<file path="config.mk">
export PLATFORM = ihp-sg13g2
export DESIGN_NAME = store_merge_unit_flat
export DESIGN_NICKNAME = d
export VERILOG_FILES = /design/src/rtl/store_merge_unit_if.sv /design/src/rtl/store_merge_unit.sv /design/src/flat_wrapper.sv
export SDC_FILE = /design/constraint.sdc
export NUM_CORES = 1
export LEC_CHECK = 0
export BUFFER_PORTS_ARGS = -buffer_cell sg13g2_buf_4
export CAP_MARGIN = 20
export CORE_MARGIN = 17
export CORE_UTILIZATION = 54
export DETAILED_ROUTE_END_ITERATION = 12
export PLACE_DENSITY = 0.82
export REMOVE_ABC_BUFFERS = 1
export SYNTH_ARGS = -nofsm -noshare
export SYNTH_HDL_FRONTEND = slang
export SYNTH_SLANG_ARGS = --single-unit
</file>
<file path="constraint.sdc">
create_clock -name clk -period 1.6 [get_ports clk]
set_clock_uncertainty 0.2 [all_clocks]
set_input_delay 0.32 -clock clk [delete_from_list [all_inputs] [get_ports clk]]
set_output_delay 0.32 -clock clk [all_outputs]
set_load 0.02 [all_outputs]
</file>
<file path="src/rtl/store_merge_unit_if.sv">
// Bus bundle for store_merge_unit: the store request/response handshake
// toward the requester and the word-wide read/write port toward memory.
interface store_merge_unit_if #(
  parameter int ADDR_W = 32
) ();
  logic              start;
  logic [ADDR_W-1:0] addr;
  logic [31:0]       wdata;
  logic [1:0]        ssel;
  logic              busy;
  logic              done;
  logic              err;
  logic [ADDR_W-1:0] mem_addr;
  logic              mem_re;
  logic [31:0]       mem_rdata;
  logic              mem_we;
  logic [31:0]       mem_wdata;
  logic              mem_ready;

  // DUT side
  modport slave (
    input  start, addr, wdata, ssel, mem_rdata, mem_ready,
    output busy, done, err, mem_addr, mem_re, mem_we, mem_wdata
  );

  // Requester / memory model side
  modport master (
    output start, addr, wdata, ssel, mem_rdata, mem_ready,
    input  busy, done, err, mem_addr, mem_re, mem_we, mem_wdata
  );
endinterface

</file>
<file path="src/rtl/store_merge_unit.sv">
// store_merge_unit: turns a byte/half/word store into whole-word memory
// traffic. Sub-word stores do read-modify-write; word stores write directly;
// misaligned or reserved-size requests complete at once with err set.
module store_merge_unit #(
  parameter int ADDR_W = 32
) (
  input  logic               clk,
  input  logic               rst_n,
  store_merge_unit_if.slave  bus
);

  localparam logic [2:0] S_IDLE  = 3'd0;
  localparam logic [2:0] S_READ  = 3'd1;
  localparam logic [2:0] S_MERGE = 3'd2;
  localparam logic [2:0] S_WRITE = 3'd3;
  localparam logic [2:0] S_DONE  = 3'd4;

  logic [2:0]        r_state;
  logic [2:0]        w_next;
  logic [ADDR_W-1:0] r_addr;
  logic [31:0]       r_wdata;
  logic [1:0]        r_ssel;
  logic [31:0]       r_rdata;
  logic [31:0]       r_mdata;
  logic              r_err;
  logic              w_illegal;
  logic              w_accept;

  // Insert the store data into the read word at the lane picked by the
  // low address bits; upper wdata bits beyond the store size are dropped.
  function automatic logic [31:0] f_merge(input logic [31:0] rd,
                                          input logic [31:0] wd,
                                          input logic [1:0]  sel,
                                          input logic [1:0]  off);
    logic [31:0] m;
    m = rd;
    case (sel)
      2'b00: begin
        case (off)
          2'd0:    m[7:0]   = wd[7:0];
          2'd1:    m[15:8]  = wd[7:0];
          2'd2:    m[23:16] = wd[7:0];
          2'd3:    m[31:24] = wd[7:0];
          default: m        = rd;
        endcase
      end
      2'b01: begin
        if (off[1]) m[31:16] = wd[15:0];
        else        m[15:0]  = wd[15:0];
      end
      default: m = wd;
    endcase
    return m;
  endfunction

  assign w_accept = (r_state == S_IDLE) && bus.start;

  // Classify the incoming request: reserved size or misaligned half/word
  always_comb begin
    w_illegal = 1'b0;
    case (bus.ssel)
      2'b00:   w_illegal = 1'b0;
      2'b01:   w_illegal = bus.addr[0];
      2'b10:   w_illegal = (bus.addr[1:0] != 2'b00);
      default: w_illegal = 1'b1;
    endcase
  end

  // Next-state logic; word stores skip the read, rejects go straight to DONE
  always_comb begin
    w_next = r_state;
    case (r_state)
      S_IDLE: begin
        if (bus.start) begin
          if (w_illegal)              w_next = S_DONE;
          else if (bus.ssel == 2'b10) w_next = S_WRITE;
          else                        w_next = S_READ;
        end else begin
          w_next = S_IDLE;
        end
      end
      S_READ: begin
        if (bus.mem_ready) w_next = S_MERGE;
        else               w_next = S_READ;
      end
      S_MERGE: w_next = S_WRITE;
      S_WRITE: begin
        if (bus.mem_ready) w_next = S_DONE;
        else               w_next = S_WRITE;
      end
      S_DONE:  w_next = S_IDLE;
      default: w_next = S_IDLE;
    endcase
  end

  // State register
  always_ff @(posedge clk or negedge rst_n) begin
    if (!rst_n) r_state <= S_IDLE;
    else        r_state <= w_next;
  end

  // Request capture, read-data capture and merged-word register
  always_ff @(posedge clk or negedge rst_n) begin
    if (!rst_n) begin
      r_addr  <= '0;
      r_wdata <= 32'h0000_0000;
      r_ssel  <= 2'b00;
      r_rdata <= 32'h0000_0000;
      r_mdata <= 32'h0000_0000;
      r_err   <= 1'b0;
    end else begin
      if (w_accept) begin
        r_addr  <= bus.addr;
        r_wdata <= bus.wdata;
        r_ssel  <= bus.ssel;
        r_err   <= w_illegal;
        // Word stores bypass MERGE, so the write word is loaded here
        if (!w_illegal && (bus.ssel == 2'b10)) r_mdata <= bus.wdata;
      end
      if ((r_state == S_READ) && bus.mem_ready) r_rdata <= bus.mem_rdata;
      if (r_state == S_MERGE) r_mdata <= f_merge(r_rdata, r_wdata, r_ssel, r_addr[1:0]);
    end
  end

  // Outputs are decoded from state or driven straight from registers
  assign bus.busy      = (r_state != S_IDLE);
  assign bus.done      = (r_state == S_DONE);
  assign bus.err       = (r_state == S_DONE) && r_err;
  assign bus.mem_re    = (r_state == S_READ);
  assign bus.mem_we    = (r_state == S_WRITE);
  assign bus.mem_addr  = {r_addr[ADDR_W-1:2], 2'b00};
  assign bus.mem_wdata = r_mdata;

endmodule

</file>
<file path="src/flat_wrapper.sv">
// flat-port wrapper written by rule: the top's interface ports become plain ports
module store_merge_unit_flat 
#(
  parameter int ADDR_W = 32
)
  (clk, rst_n, bus_start, bus_addr, bus_wdata, bus_ssel, bus_mem_rdata, bus_mem_ready, bus_busy, bus_done, bus_err, bus_mem_addr, bus_mem_re, bus_mem_we, bus_mem_wdata);
  store_merge_unit_if #(.ADDR_W(ADDR_W)) bus_i ();
  input  logic clk;
  input  logic rst_n;
  input wire logic [$bits(bus_i.start)-1:0] bus_start;
  input wire logic [$bits(bus_i.addr)-1:0] bus_addr;
  input wire logic [$bits(bus_i.wdata)-1:0] bus_wdata;
  input wire logic [$bits(bus_i.ssel)-1:0] bus_ssel;
  input wire logic [$bits(bus_i.mem_rdata)-1:0] bus_mem_rdata;
  input wire logic [$bits(bus_i.mem_ready)-1:0] bus_mem_ready;
  output wire logic [$bits(bus_i.busy)-1:0] bus_busy;
  output wire logic [$bits(bus_i.done)-1:0] bus_done;
  output wire logic [$bits(bus_i.err)-1:0] bus_err;
  output wire logic [$bits(bus_i.mem_addr)-1:0] bus_mem_addr;
  output wire logic [$bits(bus_i.mem_re)-1:0] bus_mem_re;
  output wire logic [$bits(bus_i.mem_we)-1:0] bus_mem_we;
  output wire logic [$bits(bus_i.mem_wdata)-1:0] bus_mem_wdata;
  assign bus_i.start = bus_start;
  assign bus_i.addr = bus_addr;
  assign bus_i.wdata = bus_wdata;
  assign bus_i.ssel = bus_ssel;
  assign bus_i.mem_rdata = bus_mem_rdata;
  assign bus_i.mem_ready = bus_mem_ready;
  assign bus_busy = bus_i.busy;
  assign bus_done = bus_i.done;
  assign bus_err = bus_i.err;
  assign bus_mem_addr = bus_i.mem_addr;
  assign bus_mem_re = bus_i.mem_re;
  assign bus_mem_we = bus_i.mem_we;
  assign bus_mem_wdata = bus_i.mem_wdata;
  store_merge_unit #(.ADDR_W(ADDR_W)) u_core (.clk(clk), .rst_n(rst_n), .bus(bus_i));
endmodule
</file>
<file path="ihp-sg13g2_excerpts/config.mk">
# From ihp-sg13g2/config.mk (excerpt)
# The design's config.mk overrides what is set with ?=.
export DONT_USE_CELLS += \
sg13g2_lgcp_1 \
sg13g2_sighold \
sg13g2_slgcp_1 \
sg13g2_dfrbp_2
export MIN_ROUTING_LAYER    ?= Metal2
export MAX_ROUTING_LAYER    ?= Metal5
</file>
<file path="ihp-sg13g2_excerpts/tech.lef">
# From ihp-sg13g2/lef/sg13g2_tech.lef (excerpt)
LAYER Metal2
  TYPE ROUTING ;
  DIRECTION VERTICAL ;
  PITCH 0.48 ;
  WIDTH 0.20 ;
END Metal2
LAYER Metal3
  TYPE ROUTING ;
  DIRECTION HORIZONTAL ;
  PITCH 0.42 ;
  WIDTH 0.20 ;
END Metal3
LAYER Metal4
  TYPE ROUTING ;
  DIRECTION VERTICAL ;
  PITCH 0.48 ;
  WIDTH 0.20 ;
END Metal4
LAYER Metal5
  TYPE ROUTING ;
  DIRECTION HORIZONTAL ;
  PITCH 0.42 ;
  WIDTH 0.20 ;
END Metal5
# From ihp-sg13g2/lef/sg13g2_stdcell.lef (excerpt)
SITE CoreSite
  CLASS CORE ;
  SIZE 0.48 BY 3.78 ;
END CoreSite
</file>
<file path="ihp-sg13g2_excerpts/setRC.tcl">
# From ihp-sg13g2/setRC.tcl (excerpt)
# kohm/um and pF/um, for estimates until the routed wires are extracted.
set_layer_rc -layer Metal2 -resistance 2.53519E-03 -capacitance 1.69121E-04
set_layer_rc -layer Metal3 -resistance 1.54329E-03 -capacitance 1.82832E-04
set_layer_rc -layer Metal4 -resistance 6.31424E-04 -capacitance 1.66454E-04
set_layer_rc -layer Metal5 -resistance 6.84051E-04 -capacitance 8.57431E-05
set_wire_rc -signal -resistance 2.07259E-03 -capacitance 1.73072E-04
set_wire_rc -clock -resistance 2.48603E-03 -capacitance 1.44812E-04
</file>
<file path="ihp-sg13g2_excerpts/cells.lib">
/* Excerpt of the cell library that the flow read, with its values unchanged. It holds, for a
   selection of cell families, the type with the most total area after synthesis of run 1. It also
   covers part of the worst setup path after synthesis of run 1. Some of that path's arcs have their
   delay table, with only the index points near the path's slews and loads. Where several tables fit
   an arc's edges, the slowest sets its delay; tables that set no delay on this path are left out.
   Everything else is left out. */
/* ihp-sg13g2/lib/sg13g2_stdcell_typ_1p20V_25C.lib */
library (sg13g2_stdcell_typ_1p20V_25C) {
  delay_model : table_lookup;
  capacitive_load_unit (1,pf);
  leakage_power_unit : "1pW";
  time_unit : "1ns";
  voltage_unit : "1V";
  nom_temperature : 25;
  nom_voltage : 1.2;
  operating_conditions (sg13g2_stdcell_typ_1p20V_25C) {
    process : 1;
    temperature : 25;
    voltage : 1.2;
  }
  lu_table_template (TIMING_DELAY_7x7ds1) {
    variable_1 : input_net_transition;
    variable_2 : total_output_net_capacitance;
  }
  cell (sg13g2_a221oi_1) {
    area : 14.5152;
    cell_leakage_power : 157.856;
    pin (Y) {
      direction : "output";
      function : "!((A1*A2)+(B1*B2)+C1)";
      max_capacitance : 0.3;
      timing () {
        related_pin : "C1";
        timing_sense : negative_unate;
        timing_type : combinational;
        when : "(!A1 * !A2 * B1 * !B2)";
        cell_rise (TIMING_DELAY_7x7ds1) {
          index_1 ("0.0186, 0.0966");
          index_2 ("0.001, 0.0234, 0.039");
          values ( \
            "0.0608354, 0.227885, 0.341697", \
            "0.0892334, 0.26018, 0.37449" \
          );
        }
      }
    }
    pin (A1) {
      direction : "input";
      capacitance : 0.00296655;
    }
    pin (A2) {
      direction : "input";
      capacitance : 0.00300247;
    }
    pin (B1) {
      direction : "input";
      capacitance : 0.00292453;
    }
    pin (B2) {
      direction : "input";
      capacitance : 0.00302059;
    }
    pin (C1) {
      direction : "input";
      capacitance : 0.0028559;
    }
  }
  cell (sg13g2_and4_1) {
    area : 14.5152;
    pin (X) {
      direction : "output";
      function : "(A*B*C*D)";
      max_capacitance : 0.3;
      timing () {
        related_pin : "D";
        timing_sense : positive_unate;
        timing_type : combinational;
        cell_rise (TIMING_DELAY_7x7ds1) {
          index_1 ("0.0186, 0.0966");
          index_2 ("0.001, 0.0234, 0.039");
          values ( \
            "0.139669, 0.222515, 0.268042", \
            "0.167619, 0.250848, 0.296248" \
          );
        }
      }
    }
    pin (A) {
      direction : "input";
      capacitance : 0.00236977;
    }
    pin (B) {
      direction : "input";
      capacitance : 0.00249579;
    }
    pin (C) {
      direction : "input";
      capacitance : 0.00249119;
    }
    pin (D) {
      direction : "input";
      capacitance : 0.00249915;
    }
  }
  cell (sg13g2_buf_4) {
    area : 14.5152;
    pin (X) {
      direction : "output";
      function : "A";
      max_capacitance : 1.2;
      timing () {
        related_pin : "A";
        timing_sense : positive_unate;
        timing_type : combinational;
        cell_fall (TIMING_DELAY_7x7ds1) {
          index_1 ("0.0186, 0.0966, 0.174");
          index_2 ("0.001, 0.0936");
          values ( \
            "0.0624446, 0.126646", \
            "0.0998451, 0.165055", \
            "0.124525, 0.191821" \
          );
        }
      }
    }
    pin (A) {
      direction : "input";
      capacitance : 0.00370215;
    }
  }
  cell (sg13g2_dfrbpq_1) {
    area : 48.9888;
    cell_leakage_power : 510.516;
    pin (Q) {
      direction : "output";
      function : "IQ";
      max_capacitance : 0.3;
    }
    pin (CLK) {
      direction : "input";
      capacitance : 0.00276968;
    }
    pin (D) {
      direction : "input";
      capacitance : 0.00141962;
    }
    pin (RESET_B) {
      direction : "input";
      capacitance : 0.00508666;
    }
    ff (IQ,IQN) {
      clear : "RESET_B'";
      clocked_on : "CLK";
      next_state : "D";
    }
  }
  cell (sg13g2_mux2_1) {
    area : 18.144;
    cell_leakage_power : 246.339;
    pin (X) {
      direction : "output";
      function : "(!S*A0)+(S*A1)";
      max_capacitance : 0.3;
    }
    pin (A0) {
      direction : "input";
      capacitance : 0.00278055;
    }
    pin (A1) {
      direction : "input";
      capacitance : 0.00288461;
    }
    pin (S) {
      direction : "input";
      capacitance : 0.00505031;
    }
  }
  cell (sg13g2_nand2_1) {
    area : 7.2576;
    cell_leakage_power : 81.2456;
    pin (Y) {
      direction : "output";
      function : "!(A*B)";
      max_capacitance : 0.3;
    }
    pin (A) {
      direction : "input";
      capacitance : 0.00288593;
    }
    pin (B) {
      direction : "input";
      capacitance : 0.00297812;
    }
  }
  cell (sg13g2_nor2_2) {
    area : 10.8864;
    pin (Y) {
      direction : "output";
      function : "!(A+B)";
      max_capacitance : 0.3;
      timing () {
        related_pin : "B";
        timing_sense : negative_unate;
        timing_type : combinational;
        cell_fall (TIMING_DELAY_7x7ds1) {
          index_1 ("0.0186, 0.0966");
          index_2 ("0.001, 0.0234");
          values ( \
            "0.0197571, 0.0476104", \
            "0.0386333, 0.0870498" \
          );
        }
      }
    }
    pin (A) {
      direction : "input";
      capacitance : 0.00580332;
    }
    pin (B) {
      direction : "input";
      capacitance : 0.00560432;
    }
  }
  cell (sg13g2_nor3_2) {
    area : 16.3296;
    pin (Y) {
      direction : "output";
      function : "!(A+B+C)";
      max_capacitance : 0.6;
      timing () {
        related_pin : "A";
        timing_sense : negative_unate;
        timing_type : combinational;
        cell_rise (TIMING_DELAY_7x7ds1) {
          index_1 ("0.0186, 0.0966");
          index_2 ("0.001, 0.0468");
          values ( \
            "0.0698204, 0.274513", \
            "0.0948904, 0.301871" \
          );
        }
      }
    }
    pin (A) {
      direction : "input";
      capacitance : 0.00575969;
    }
    pin (B) {
      direction : "input";
      capacitance : 0.0057518;
    }
    pin (C) {
      direction : "input";
      capacitance : 0.00557185;
    }
  }
}
</file>
# Word-level counts from Yosys, hierarchy flattened
# Cells that the tools add are included.
classes:
  reduce_logical: 14
  muxes: 17
  eq_ne: 10
op_table:
  columns: ["operator", "count"]
  rows:
  - ["$mux 32", 3]
  - ["$pmux 32 s2", 1]
  - ["$mux 16", 2]
  - ["$mux 8", 4]
  - ["$pmux 3 s4", 1]
  - ["$mux 3", 3]
  - ["$eq 2x1->1 const B", 3]
  - ["$eq 2x2->1 const B", 3]
  - ["$eq 3x2->1 const B", 2]
  - ["$logic_not 2->1", 3]
  - ["$reduce_bool 2->1", 3]
  - ["$logic_and 1x1->1", 4]
  - ["$mux 2", 2]
  - ["$eq 3x1->1 const B", 1]
  - ["$eq 3x3->1 const B", 1]
  - ["$logic_not 3->1", 1]
  - ["$pmux 1 s3", 1]
  - ["$reduce_bool 3->1", 1]
  - ["$reduce_and 2->1", 1]
  - ["$logic_not 1->1", 1]
totals:
  elab_cells: 48
  input_bits: 102
  register_bits: 134
  out_inout_bits: 69

# Depth between registers and ports, before layout
# Gate-level depths: netlist of run 1.
depth:
  ltp_word: 7
  depth_mapped: 8
  depth_no_buf: 5

# Worst setup path after synthesis of run 1
# Ideal clock, no wire load.
synth_timing:
  path_kind: "input to register"
  startpoint: "in bus_ssel[0]"
  endpoint: "reg u_core.r_mdata[24], in the netlist u_core.bus.mem_wdata[24]"
  arrival_time_ns: 1.002
  required_time_ns: 1.283
  n_path_buf: 2
  cell_stages: 7
  path_slack_ns: 0.281
  setup_time_ns: 0.117
  cell_sequence: "nor3_2 and4_1 buf_8 nor2_2 buf_4 a221oi_1 a21o_1"
synth_via:
  elab_chain_cells: 6
synth_rtl:
  columns: ["item", "line_no", "source"]
  rows:
  - ["start: declaration", "flat_wrapper.sv:13", "input wire logic [$bits(bus_i.ssel)-1:0] bus_ssel;"]
  - ["$eq 2x2->1 (tied with other cells)", "store_merge_unit.sv:61, store_merge_unit.sv:118", null]
  - ["$pmux 1 s3", "store_merge_unit.sv:61", "case (bus.ssel)"]
  - ["$logic_not 1->1", "store_merge_unit.sv:118", "if (!w_illegal && (bus.ssel == 2'b10)) r_mdata <= bus.wdata;"]
  - ["$logic_and 1x1->1 (*)", "store_merge_unit.sv:118", null]
  - ["$reduce_bool 2->1 (no line) (*)", null, null]
  - ["$reduce_and 2->1 (no line) (*)", null, null]
  - ["end signal: assignment", "store_merge_unit.sv:118", null]
  - ["end signal: assignment", "store_merge_unit.sv:121", "if (r_state == S_MERGE) r_mdata <= f_merge(r_rdata, r_wdata, r_ssel, r_addr[1:0]);"]
  - ["end: declaration", "store_merge_unit.sv:24", "logic [31:0] r_mdata;"]
# Mark *: on every way between the ends. The rest lies on a longest branch, timed or not.
# A chain may end at the register's enable or synchronous reset.

# Worst setup path after layout of run 1
layout_timing:
  startpoint: "reg u_core.r_state[2]"
  endpoint: "out bus_err"
layout_via:
  elab_chain_cells: 2
layout_rtl:
  columns: ["item", "line_no", "source"]
  rows:
  - ["start: declaration", "store_merge_unit.sv:18", "logic [2:0] r_state;"]
  - ["start signal: assignment", "store_merge_unit.sv:99", "else r_state <= w_next;"]
  - ["$eq 3x3->1", "store_merge_unit.sv:128", "assign bus.err = (r_state == S_DONE) && r_err;"]
  - ["$logic_and 1x1->1", "store_merge_unit.sv:128", null]
  - ["end: declaration", "flat_wrapper.sv:18", "output wire logic [$bits(bus_i.err)-1:0] bus_err;"]
# Every way passes these cells.

# Use of the excerpt's cells after synthesis of run 1
synth_cell_usage:
  columns: ["cell", "count", "total_area_um2"]
  rows:
  - ["dfrbpq_1", 134, 6564.5]
  - ["mux2_1", 114, 2068.4]
  - ["a221oi_1", 25, 362.9]
  - ["nand2_1", 49, 355.6]
  - ["buf_4", 5, 72.6]
  - ["nor3_2", 2, 32.7]
  - ["nor2_2", 2, 21.8]
  - ["and4_1", 1, 14.5]
  - ["types not in the excerpt (19)", 212, 1964.1]
  - ["total", 544, 11457.0]

# Slew, load and delay along the worst setup path after synthesis of run 1
# Ideal clock, no wire load.
synth_path_start:
  path_kind: "input to register"
  input_arrival_ns: 0.3200
synth_arcs:
  columns: ["cell", "pins", "edge_in_out", "in_slew_ns", "fanout", "load_cap_pF", "arc_delay_ns"]
  rows:
  - ["nor3_2", "A->Y", "fall->rise", 0.0000, 3, 0.0086, 0.0976]
  - ["and4_1", "D->X", "rise->rise", 0.0886, 1, 0.0087, 0.1934]
  - ["buf_8", "A->X", "rise->rise", 0.0608, 7, 0.0235, 0.0852]
  - ["nor2_2", "B->Y", "rise->fall", 0.0271, 5, 0.0160, 0.0420]
  - ["buf_4", "A->X", "fall->fall", 0.0441, 10, 0.0282, 0.0936]
  - ["a221oi_1", "C1->Y", "fall->rise", 0.0369, 1, 0.0027, 0.0802]
  - ["a21o_1", "B1->X", "rise->rise", 0.1050, 1, 0.0014, 0.0905]
synth_capture:
  arrival_time_ns: 1.0024
  required_time_ns: 1.2830
  path_slack_ns: 0.2806

==> results of run 1 <==
## routing by layer
| layer | global-route usage | vias up | part of all wire |
|---|---|---|---|
| Metal2 | 0.315 | 2630 | 0.52 |
| Metal4 | 0.00309 | 2 | 0.048 |
| Metal5 | 0 | - | 0.00045 |
| Metal3 | 0.181 | 221 | 0.43 |
| Metal1 | - | 2678 | - |
## placed cells by master, fill, tap and decap left out, drive strengths merged, types with 16 or more instances in the layout
cell	n
buf	296
dfrbpq	134
mux2	114
dlygate4sd3	100
nand2	49
inv	34
o21ai	27
a221oi	25
a22oi	24
a21oi	18
a21o	16
nand3	16
## worst max-delay path: stages, from the launching register on
cell,delay (ns)
dfrbpq_1,0.22
inv_1,0.06
nor3_1,0.15
and2_1,0.13
buf_4,0.10
## sequential cells by signal (all words and copies together) (netlist names)
signal,count
u_core.bus.mem_wdata,32
u_core.r_addr,32
u_core.r_rdata,32
u_core.r_wdata,32
u_core.r_state,3
u_core.r_ssel,2
u_core.r_err,1
## through the flow
| stage | setup slack (ns) | area (sq um) | util | setup TNS [ns] | hold WS (ns) |
|---|---|---|---|---|---|
| CTS | 0.0231 | 17000 | 0.816 | 0 | 0.0741 |
| finish | 0.0482 | 17000 | 0.817 | 0 | 0.0867 |
| global placement | 0.0422 | 13800 | 0.664 | 0 | 0.0721 |
| detailed placement | 0.00251 | 13800 | 0.664 | 0 | 0.0833 |
| floorplan | -0.891 | 10700 | - | -63.36 | 0.0630 |
| global route | -0.0152 | 17000 | 0.817 | -0.0235 | 0.0709 |
## layout make-up
| cell class | instances | area (sq um) |
|---|---|---|
| multi-input cells | 309 | 4020 |
| repair buffers | 347 | 4720 |
| fillers | 647 | 3810 |
| clock inverters | 6 | 32.7 |
| clock buffers | 49 | 1500 |
| tie cells | 2 | 14.5 |
| inverters | 28 | 154 |
| flip-flops and latches | 134 | 6560 |
## worst paths after layout
kind	from	to	slack, ns	cells past startpoint
min reg2reg	u_core.r_wdata[30]	u_core.r_wdata[30]	0.09	2
min	rst_n	u_core.r_addr[28]	0.09	2
min in group clk	u_core.r_wdata[30]	u_core.r_wdata[30]	0.09	2
max reg2reg	u_core.r_state[0]	u_core.bus.mem_wdata[27]	0.10	6
max in group asynchronous	rst_n	u_core.r_rdata[25]	0.75	3
max	u_core.r_state[2]	bus_err	0.05	4
## power by group
group / internal, mW / switching [mW]
clock network: 2.97 / 1.23
registers: 6.86 / 0.867
logic: 2.70 / 2.36
total: 12.5 / 4.45
## logic make-up (layout without fill, tap and decap cells)
family                    Yosys count  count (layout)  share of synthesized area
AOI/OAI and AO/OA                 110             110                      0.108
xor gates and xnor gates            1               1                    0.00127
buffers and inverters             100             430                     0.0760
DFF                               134             134                      0.573
muxes                             114             114                      0.181
other                               1               2                   0.000633
and+or+nand+nor                    84              84                     0.0608
## timing repair
action                                 CTS  global route
gates resized for setup                  0             6
endpoints found under the hold margin  124             0
setup endpoints to repair                0            20
hold buffers                           100             0
setup buffers                            0             0
==> impl_metrics.json, run 1 <==
{
  "ys_top_cells_by_area": "dfrbpq_1 (57%), mux2_1 (18%), a221oi_1 (3.2%)",
  "clock-sinks": 134,
  "firstDrtPassIters": 4,
  "cts_buffer_depth": 3,
  "tap_cells": 0,
  "netlist_instances": 544,
  "critPathKind": "flip-flop to output pin",
  "grt_use_total": 0.121,
  "post_drt_wl_per_cell_um": 33.3,
  "crit_required_ns": 1.08,
  "drv_fanout": 1,
  "row_count": 38,
  "fp.dieW_um": 180,
  "status": "finished with violations",
  "grt_max_degree": 17,
  "cts_tree": "done",
  "syn_avg_cell_area_sq_um": 21.1,
  "cts-buffers-inserted": 49,
  "netlist_area_sq_mm": 0.0115,
  "grt_pass1_vias": 5781,
  "p_total_mw": 17.0,
  "max_slew_margin": 0.857,
  "leakagePower_nw": 445,
  "dpl.cell_count": 720,
  "period_share": 0.970,
  "ys_types": 27,
  "wl_metal2_mm": 15.2,
  "hold_viol_final": 0,
  "max_freq_ghz": 0.644,
  "totalWireLength_mm": 29.1,
  "post-synth-top-area-cell": "dfrbpq_1",
  "ir_drop_v": 0.0127,
  "hold_path_class": "input port to asynchronous set/reset pin",
  "drc": 0,
  "antenna_left": 0,
  "final_nets": 973,
  "path_max_fanout": 4,
  "powerDensity_mw_per_mm2": 999,
  "final-setup-viol-count": 0,
  "slew_viol_final": 0,
  "start_util": 0.550,
  "yosysWarnings": 1,
  "rsz0062_at_grt": "yes",
  "grt_first_pass_wirelength_mm": 43.5,
  "die_area_sq_mm": 0.0323,
  "htree_num_levels": 5,
  "clock-root-buffer": "buf_8",
  "drtIter0Drc": 357,
  "fin_crit_ns": 1.55,
  "dr_wl_metal4_mm": 1.41,
  "overflow": 0,
  "die_h_um": 180,
  "synthTopCellsByCount": "dfrbpq_1 (134), mux2_1 (114), nand2_1 (49)",
  "io_pins": 171,
  "grt_antenna_before_repair": 0,
  "cp-start-kind": "flip-flop",
  "critPathArrivalTime_ns": 1.03,
  "area_growth_syn_to_layout_pct": 48.5,
  "drive_above_1_share": 0.275,
  "coreArea_sq_mm": 0.0208,
  "clock_latency_ns": 0.37,
  "route.vias.total": 5531,
  "max_cap_viol_count": 0,
  "synth_top_area_share": 0.573,
  "path_clk_slew_ns": 0.02,
  "gp_congestion": 0.512,
  "synth_seq_area_share": 0.573,
  "synth_most_common_cell": "dfrbpq_1",
  "antenna_cells": 0,
  "vias_per_cell": 6.32,
  "violations": "fanout limit",
  "fin_cells": 875,
  "metal3_wirelength_mm": 12.5,
  "ys.flop_type": "dfrbpq_1",
  "synth-seq-cells": 134,
  "hpwl_mm": 19.6,
  "worst_pin_slew_ns": 0.358,
  "port-buffer-count": 168,
  "end_kind": "output pin"
}
No activity file was read; power rests on OpenSTA's default activity.
==> run 2: changes to the inputs <==
--- a/config.mk
+++ b/config.mk
@@ -7,10 +7,12 @@
 export LEC_CHECK = 0
 export BUFFER_PORTS_ARGS = -buffer_cell sg13g2_buf_4
 export CAP_MARGIN = 20
+export CELL_PAD_IN_SITES_DETAIL_PLACEMENT = 1
+export CELL_PAD_IN_SITES_GLOBAL_PLACEMENT = 1
 export CORE_MARGIN = 17
-export CORE_UTILIZATION = 54
+export CORE_UTILIZATION = 44
 export DETAILED_ROUTE_END_ITERATION = 12
-export PLACE_DENSITY = 0.82
+export PLACE_DENSITY_LB_ADDON = 0.1
 export REMOVE_ABC_BUFFERS = 1
 export SYNTH_ARGS = -nofsm -noshare
 export SYNTH_HDL_FRONTEND = slang
==> run 2 against run 1 <==
The flow still finishes with violations (fanout limit). Global-route usage fell by 1.4 points. Flip-flop and latch count stayed put. Sequential power barely moved. Critical path type is now input port to flip-flop. Register-to-register slack improved by 0.04 ns.
==> impl_metrics.json, run 2 (synthesis gave the netlist of run 1 again) <==
{
  "hpwl_mm": 21.4,
  "hold_viol_final": 0,
  "layout_common_cells": "buf_4 (173), dfrbpq_1 (132), mux2_1 (114)",
  "status": "finished with violations",
  "path_clk_slew_ns": 0.03,
  "powerDensity_mw_per_mm2": 995,
  "worstRegToRegCells": 6,
  "die_area_sq_mm": 0.0382,
  "cpPeakStageDelay_ns": 0.38,
  "fin_crit_ns": 1.57,
  "hold_depth": 4,
  "worst_pin_slew_ns": 0.453,
  "worstPathCellList": "dlygate4sd3_1 > buf_4 > nor3_2 > and4_2 > buf_4 > buf_4 > a21oi_1 > o21ai_1",
  "crit_required_ns": 1.63,
  "leakagePower_nw": 628,
  "drive_above_1_share": 0.292,
  "rsz0062_at_grt": "yes",
  "critical_path.top_delay_family": "buffers and inverters",
  "critPathArrivalTime_ns": 1.60,
  "final-setup-viol-count": 0,
  "totalWireLength_mm": 30.3,
  "cp-start-kind": "input port",
  "clock-root-buffer": "buf_8",
  "grt_first_pass_wirelength_mm": 46.0,
  "io_pins": 171,
  "antenna_left": 0,
  "drc": 0,
  "layout_commonest_cell": "buf_4",
  "path_max_fanout": 8,
  "finish.utilization": 0.671,
  "cts_buffer_depth": 3,
  "cp_common_cell": "buf_4",
  "crit_cells": 8,
  "vias_per_cell": 6.08,
  "cts-buffers-inserted": 49,
  "max_cap_viol_count": 0,
  "grt_pass1_vias": 5952,
  "port-buffer-count": 168,
  "clock_latency_ns": 0.37,
  "htree_num_levels": 5,
  "fill_cells": 1384,
  "gp_congestion": 0.577,
  "ir_drop_v": 0.0145,
  "overflow": 0,
  "route.vias.total": 5336,
  "end_kind": "flip-flop",
  "grt_antenna_before_repair": 0,
  "cp_num_buf_inv": 4,
  "clock-sinks": 134,
  "slew_viol_final": 0,
  "dpl-instance-area_sq_mm": 0.0139,
  "period_share": 0.984,
  "tap_cells": 0,
  "p_total_mw": 17.0,
  "cp_slowest_cell": "dlygate4sd3_1",
  "coreArea_sq_mm": 0.0255,
  "row_count": 42,
  "cts_tree": "done",
  "antenna_cells": 0,
  "hold_path_class": "input port to flip-flop",
  "critPathKind": "input port to flip-flop",
  "violations": "fanout limit",
  "max_freq_ghz": 0.635,
  "final_cell_area_sq_mm": 0.0171,
  "grt_max_degree": 17,
  "post_drt_wl_per_cell_um": 34.5,
  "final_nets": 976,
  "grt_use_total": 0.107,
  "start_util": 0.449,
  "area_growth_syn_to_layout_pct": 49.5,
  "firstDrtPassIters": 4,
  "max_slew_margin": 0.819,
  "drv_fanout": 1,
  "die_h_um": 195,
  "fp.dieW_um": 195,
  "drtIter0Drc": 322
}
run 2: cell type report:
| type | instances | area (sq um) | area share |
|---|---|---|---|
| clock buffers | 49 | 1500 | 0.0878 |
| clock inverters | 6 | 32.7 | 0.00191 |
| inverters | 28 | 156 | 0.00911 |
| multi-input cells | 309 | 4030 | 0.235 |
| flip-flops and latches | 134 | 6570 | 0.383 |
| tie cells | 2 | 14.5 | 0.000847 |
| repair buffers | 350 | 4820 | 0.282 |
run 2: final timing paths:
check / endpoint / start / slack [ns]
max: u_core.bus.mem_wdata[11] / bus_addr[1] / 0.03
min: u_core.r_state[2] / bus_ssel[0] / 0.08
max reg2reg: u_core.bus.mem_wdata[27] / u_core.r_ssel[0] / 0.14
min reg2reg: u_core.r_wdata[27] / u_core.r_wdata[27] / 0.09
max in group asynchronous: u_core.bus.mem_wdata[22] / rst_n / 0.34
min in group asynchronous: u_core.r_rdata[7] / rst_n / 0.36
run 2: stage by stage:
step / worst slack, ns / setup TNS [ns] / hold WS [ns] / instances
2_1_floorplan: -0.891 / -63.36 / 0.0630 / 473
3_3_place_gp: 0.0118 / 0 / 0.0736 / 718
3_5_place_dp: -0.0177 / -0.0655 / 0.0885 / 718
4_1_cts: 0.00500 / 0 / 0.0634 / 874
5_1_grt: -0.0140 / -0.0140 / 0.0708 / 878
6_report: 0.0256 / 0 / 0.0846 / 878
run 2: tightest hold or removal path, stage by stage:
cell,delay [ns]
buf_4,0.06
a21oi_1,0.09
or3_1,0.10
nand2_1,0.04
run 2: where the power goes:
part,total [mW],internal (mW),switching (mW)
logic,5.10,2.76,2.34
registers,7.74,6.87,0.875
clock network,4.21,2.97,1.24
run 2: what timing repair did:
| action | in CTS | in global routing |
|---|---|---|
| endpoints found under the hold margin | 127 | 0 |
| resized for setup | 1 | 10 |
| pin swaps | 0 | 4 |
| setup buffers | 0 | 4 |
| endpoints found under the setup margin | 2 | 22 |
| hold buffers | 101 | 0 |
run 2: routing by layer:
metal / GRT usage / wire [um]
Metal2: 0.276 / 16000
Metal3: 0.166 / 13500
Metal4: 0.00116 / 806
Metal5: 0 / 0
==> run 3: changes to the inputs <==
--- a/config.mk
+++ b/config.mk
@@ -12,8 +12,8 @@
 export CORE_MARGIN = 17
 export CORE_UTILIZATION = 44
 export DETAILED_ROUTE_END_ITERATION = 12
+export HOLD_SLACK_MARGIN = 0.05
 export PLACE_DENSITY_LB_ADDON = 0.1
-export REMOVE_ABC_BUFFERS = 1
 export SYNTH_ARGS = -nofsm -noshare
 export SYNTH_HDL_FRONTEND = slang
 export SYNTH_SLANG_ARGS = --single-unit
==> constraint.sdc (replaced) <==
create_clock -name clk -period 1.8 [get_ports clk]
set_clock_uncertainty 0.2 [all_clocks]
set_input_delay 0.36 -clock clk [delete_from_list [all_inputs] [get_ports clk]]
set_output_delay 0.36 -clock clk [all_outputs]
set_load 0.02 [all_outputs]
==> run 3 against run 2 <==
The flow still finishes with violations (fanout limit). Flip-flop and latch count unchanged. Sequential power is 11% lower. Critical path depth did not move. Total power is 12% lower. Clock power is 11% lower. Hold slack improved by 0.0097 ns. Utilization shrank 0.72 points. Critical path type unchanged. Largest power group unchanged.
==> impl_metrics.json, run 3 (synthesis gave the netlist of run 1 again) <==
{
  "status": "finished with violations",
  "violations": "fanout limit",
  "cp-start-kind": "input port",
  "post_drt_wl_per_cell_um": 33.5,
  "io_pins": 171,
  "fin_crit_ns": 1.68,
  "period_share": 0.932,
  "hold_ws_ns": 0.0943,
  "overflow": 0,
  "final-setup-viol-count": 0,
  "htree_num_levels": 5,
  "cts-buffers-inserted": 49,
  "layout_common_cells": "buf_4 (168), dfrbpq_1 (134), mux2_1 (114)",
  "setup_ws_ns": 0.123,
  "grt_first_pass_wirelength_mm": 44.4,
  "critPathKind": "input port to flip-flop",
  "drive_above_1_share": 0.269,
  "path_max_fanout": 8,
  "hold_path_class": "flip-flop to flip-flop",
  "dpl-instance-area_sq_mm": 0.0138,
  "ctsHoldBuffers": 100,
  "gp_congestion": 0.595,
  "ir_drop_v": 0.00894,
  "port-buffer-count": 168,
  "grt_pass1_vias": 5882,
  "end_kind": "flip-flop",
  "start_util": 0.449,
  "regArea_sq_mm": 0.00656,
  "fill_cells": 1416,
  "hpwl_mm": 21.6,
  "clock_latency_ns": 0.37,
  "multiInputGateArea_sq_mm": 0.00402,
  "coreArea_sq_mm": 0.0255,
  "max_slew_margin": 0.853,
  "final_nets": 970,
  "hold_viol_final": 0,
  "max_cap_viol_count": 0,
  "critPathArrivalTime_ns": 1.72,
  "path_clk_slew_ns": 0.02,
  "cts_buffer_depth": 3,
  "cts_resized": 0,
  "die_area_sq_mm": 0.0382,
  "die_h_um": 195,
  "leakagePower_nw": 635,
  "fp.dieW_um": 195,
  "worst_pin_slew_ns": 0.367,
  "cts_tree": "done",
  "drc": 0,
  "firstDrtPassIters": 4,
  "route.vias.total": 5227,
  "vias_per_cell": 5.99,
  "slew_viol_final": 0,
  "clock-root-buffer": "buf_8",
  "drtIter0Drc": 254,
  "layout_commonest_cell": "buf_4",
  "grt_antenna_before_repair": 0,
  "dpl_worst_slack_ns": 0.143,
  "powerDensity_mw_per_mm2": 884,
  "max_freq_ghz": 0.596,
  "crit_required_ns": 1.84,
  "post-cts-setup-buffers": 0,
  "rsz0062_at_grt": "no",
  "tap_cells": 0,
  "antenna_cells": 0,
  "final_cell_area_sq_mm": 0.0169,
  "grt_max_degree": 17,
  "drv_fanout": 1,
  "fin_tns_setup_ns": 0,
  "clock-sinks": 134,
  "totalWireLength_mm": 29.2,
  "row_count": 42,
  "antenna_left": 0,
  "area_growth_syn_to_layout_pct": 47.9,
  "grt_use_total": 0.103
}
==> run 3: final timing paths <==
| path | start | endpoint | slack (ns) | cells after the start |
|---|---|---|---|---|
| max in group asynchronous | rst_n | u_core.bus.mem_wdata[11] | 0.85 | 3 |
| hold reg to reg | u_core.r_wdata[25] | u_core.r_wdata[25] | 0.09 | 2 |
| setup / recovery | bus_addr[0] | u_core.bus.mem_wdata[22] | 0.12 | 8 |
| hold / removal | u_core.r_wdata[25] | u_core.r_wdata[25] | 0.09 | 2 |
| min in group asynchronous | rst_n | u_core.r_wdata[13] | 0.16 | 2 |
| setup reg to reg | u_core.r_state[0] | u_core.bus.mem_wdata[23] | 0.28 | 7 |
==> run 3: cell type report <==
class / instances / area share
Sequential cell: 134 / 0.387
Timing Repair Buffer: 344 / 0.275
Multi-Input combinational cell: 309 / 0.237
Clock buffer: 49 / 0.0888
Inverter: 28 / 0.00910
Clock inverter: 6 / 0.00193
Tie cell: 2 / 0.000857
==> run 3: per-stage QoR <==
| step | instances | power, mW | utilization |
|---|---|---|---|
| 2_1_floorplan | 545 | 9.45 | - |
| 3_3_place_gp | 717 | 11.0 | 0.540 |
| 3_5_place_dp | 717 | 11.1 | 0.540 |
| 4_1_cts | 872 | 15.0 | 0.664 |
| 5_1_grt | 872 | 15.7 | 0.664 |
| 6_report | 872 | 15.0 | 0.664 |
==> run 3: worst max-delay path: stages <==
cell and delay, ns:
dlygate4sd3_1 0.38, buf_4 0.09, nor3_2 0.12, and4_1 0.21, buf_2 0.16, buf_1 0.19
nand3_1 0.13, nand3_1 0.08
==> run 3: layer usage <==
metal | track usage | vias up | routed length, um
Metal5 | 0 | - | 46
Metal4 | 0.00151 | 3 | 587
Metal3 | 0.159 | 81 | 12700
Metal2 | 0.263 | 2482 | 15800
Metal1 | - | 2661 | -
==> run 3: power by group <==
| part | internal, mW | switching [mW] |
|---|---|---|
| sequential | 6.10 | 0.781 |
| clock | 2.64 | 1.09 |
| combinational | 2.39 | 1.99 |
| total | 11.1 | 3.86 |
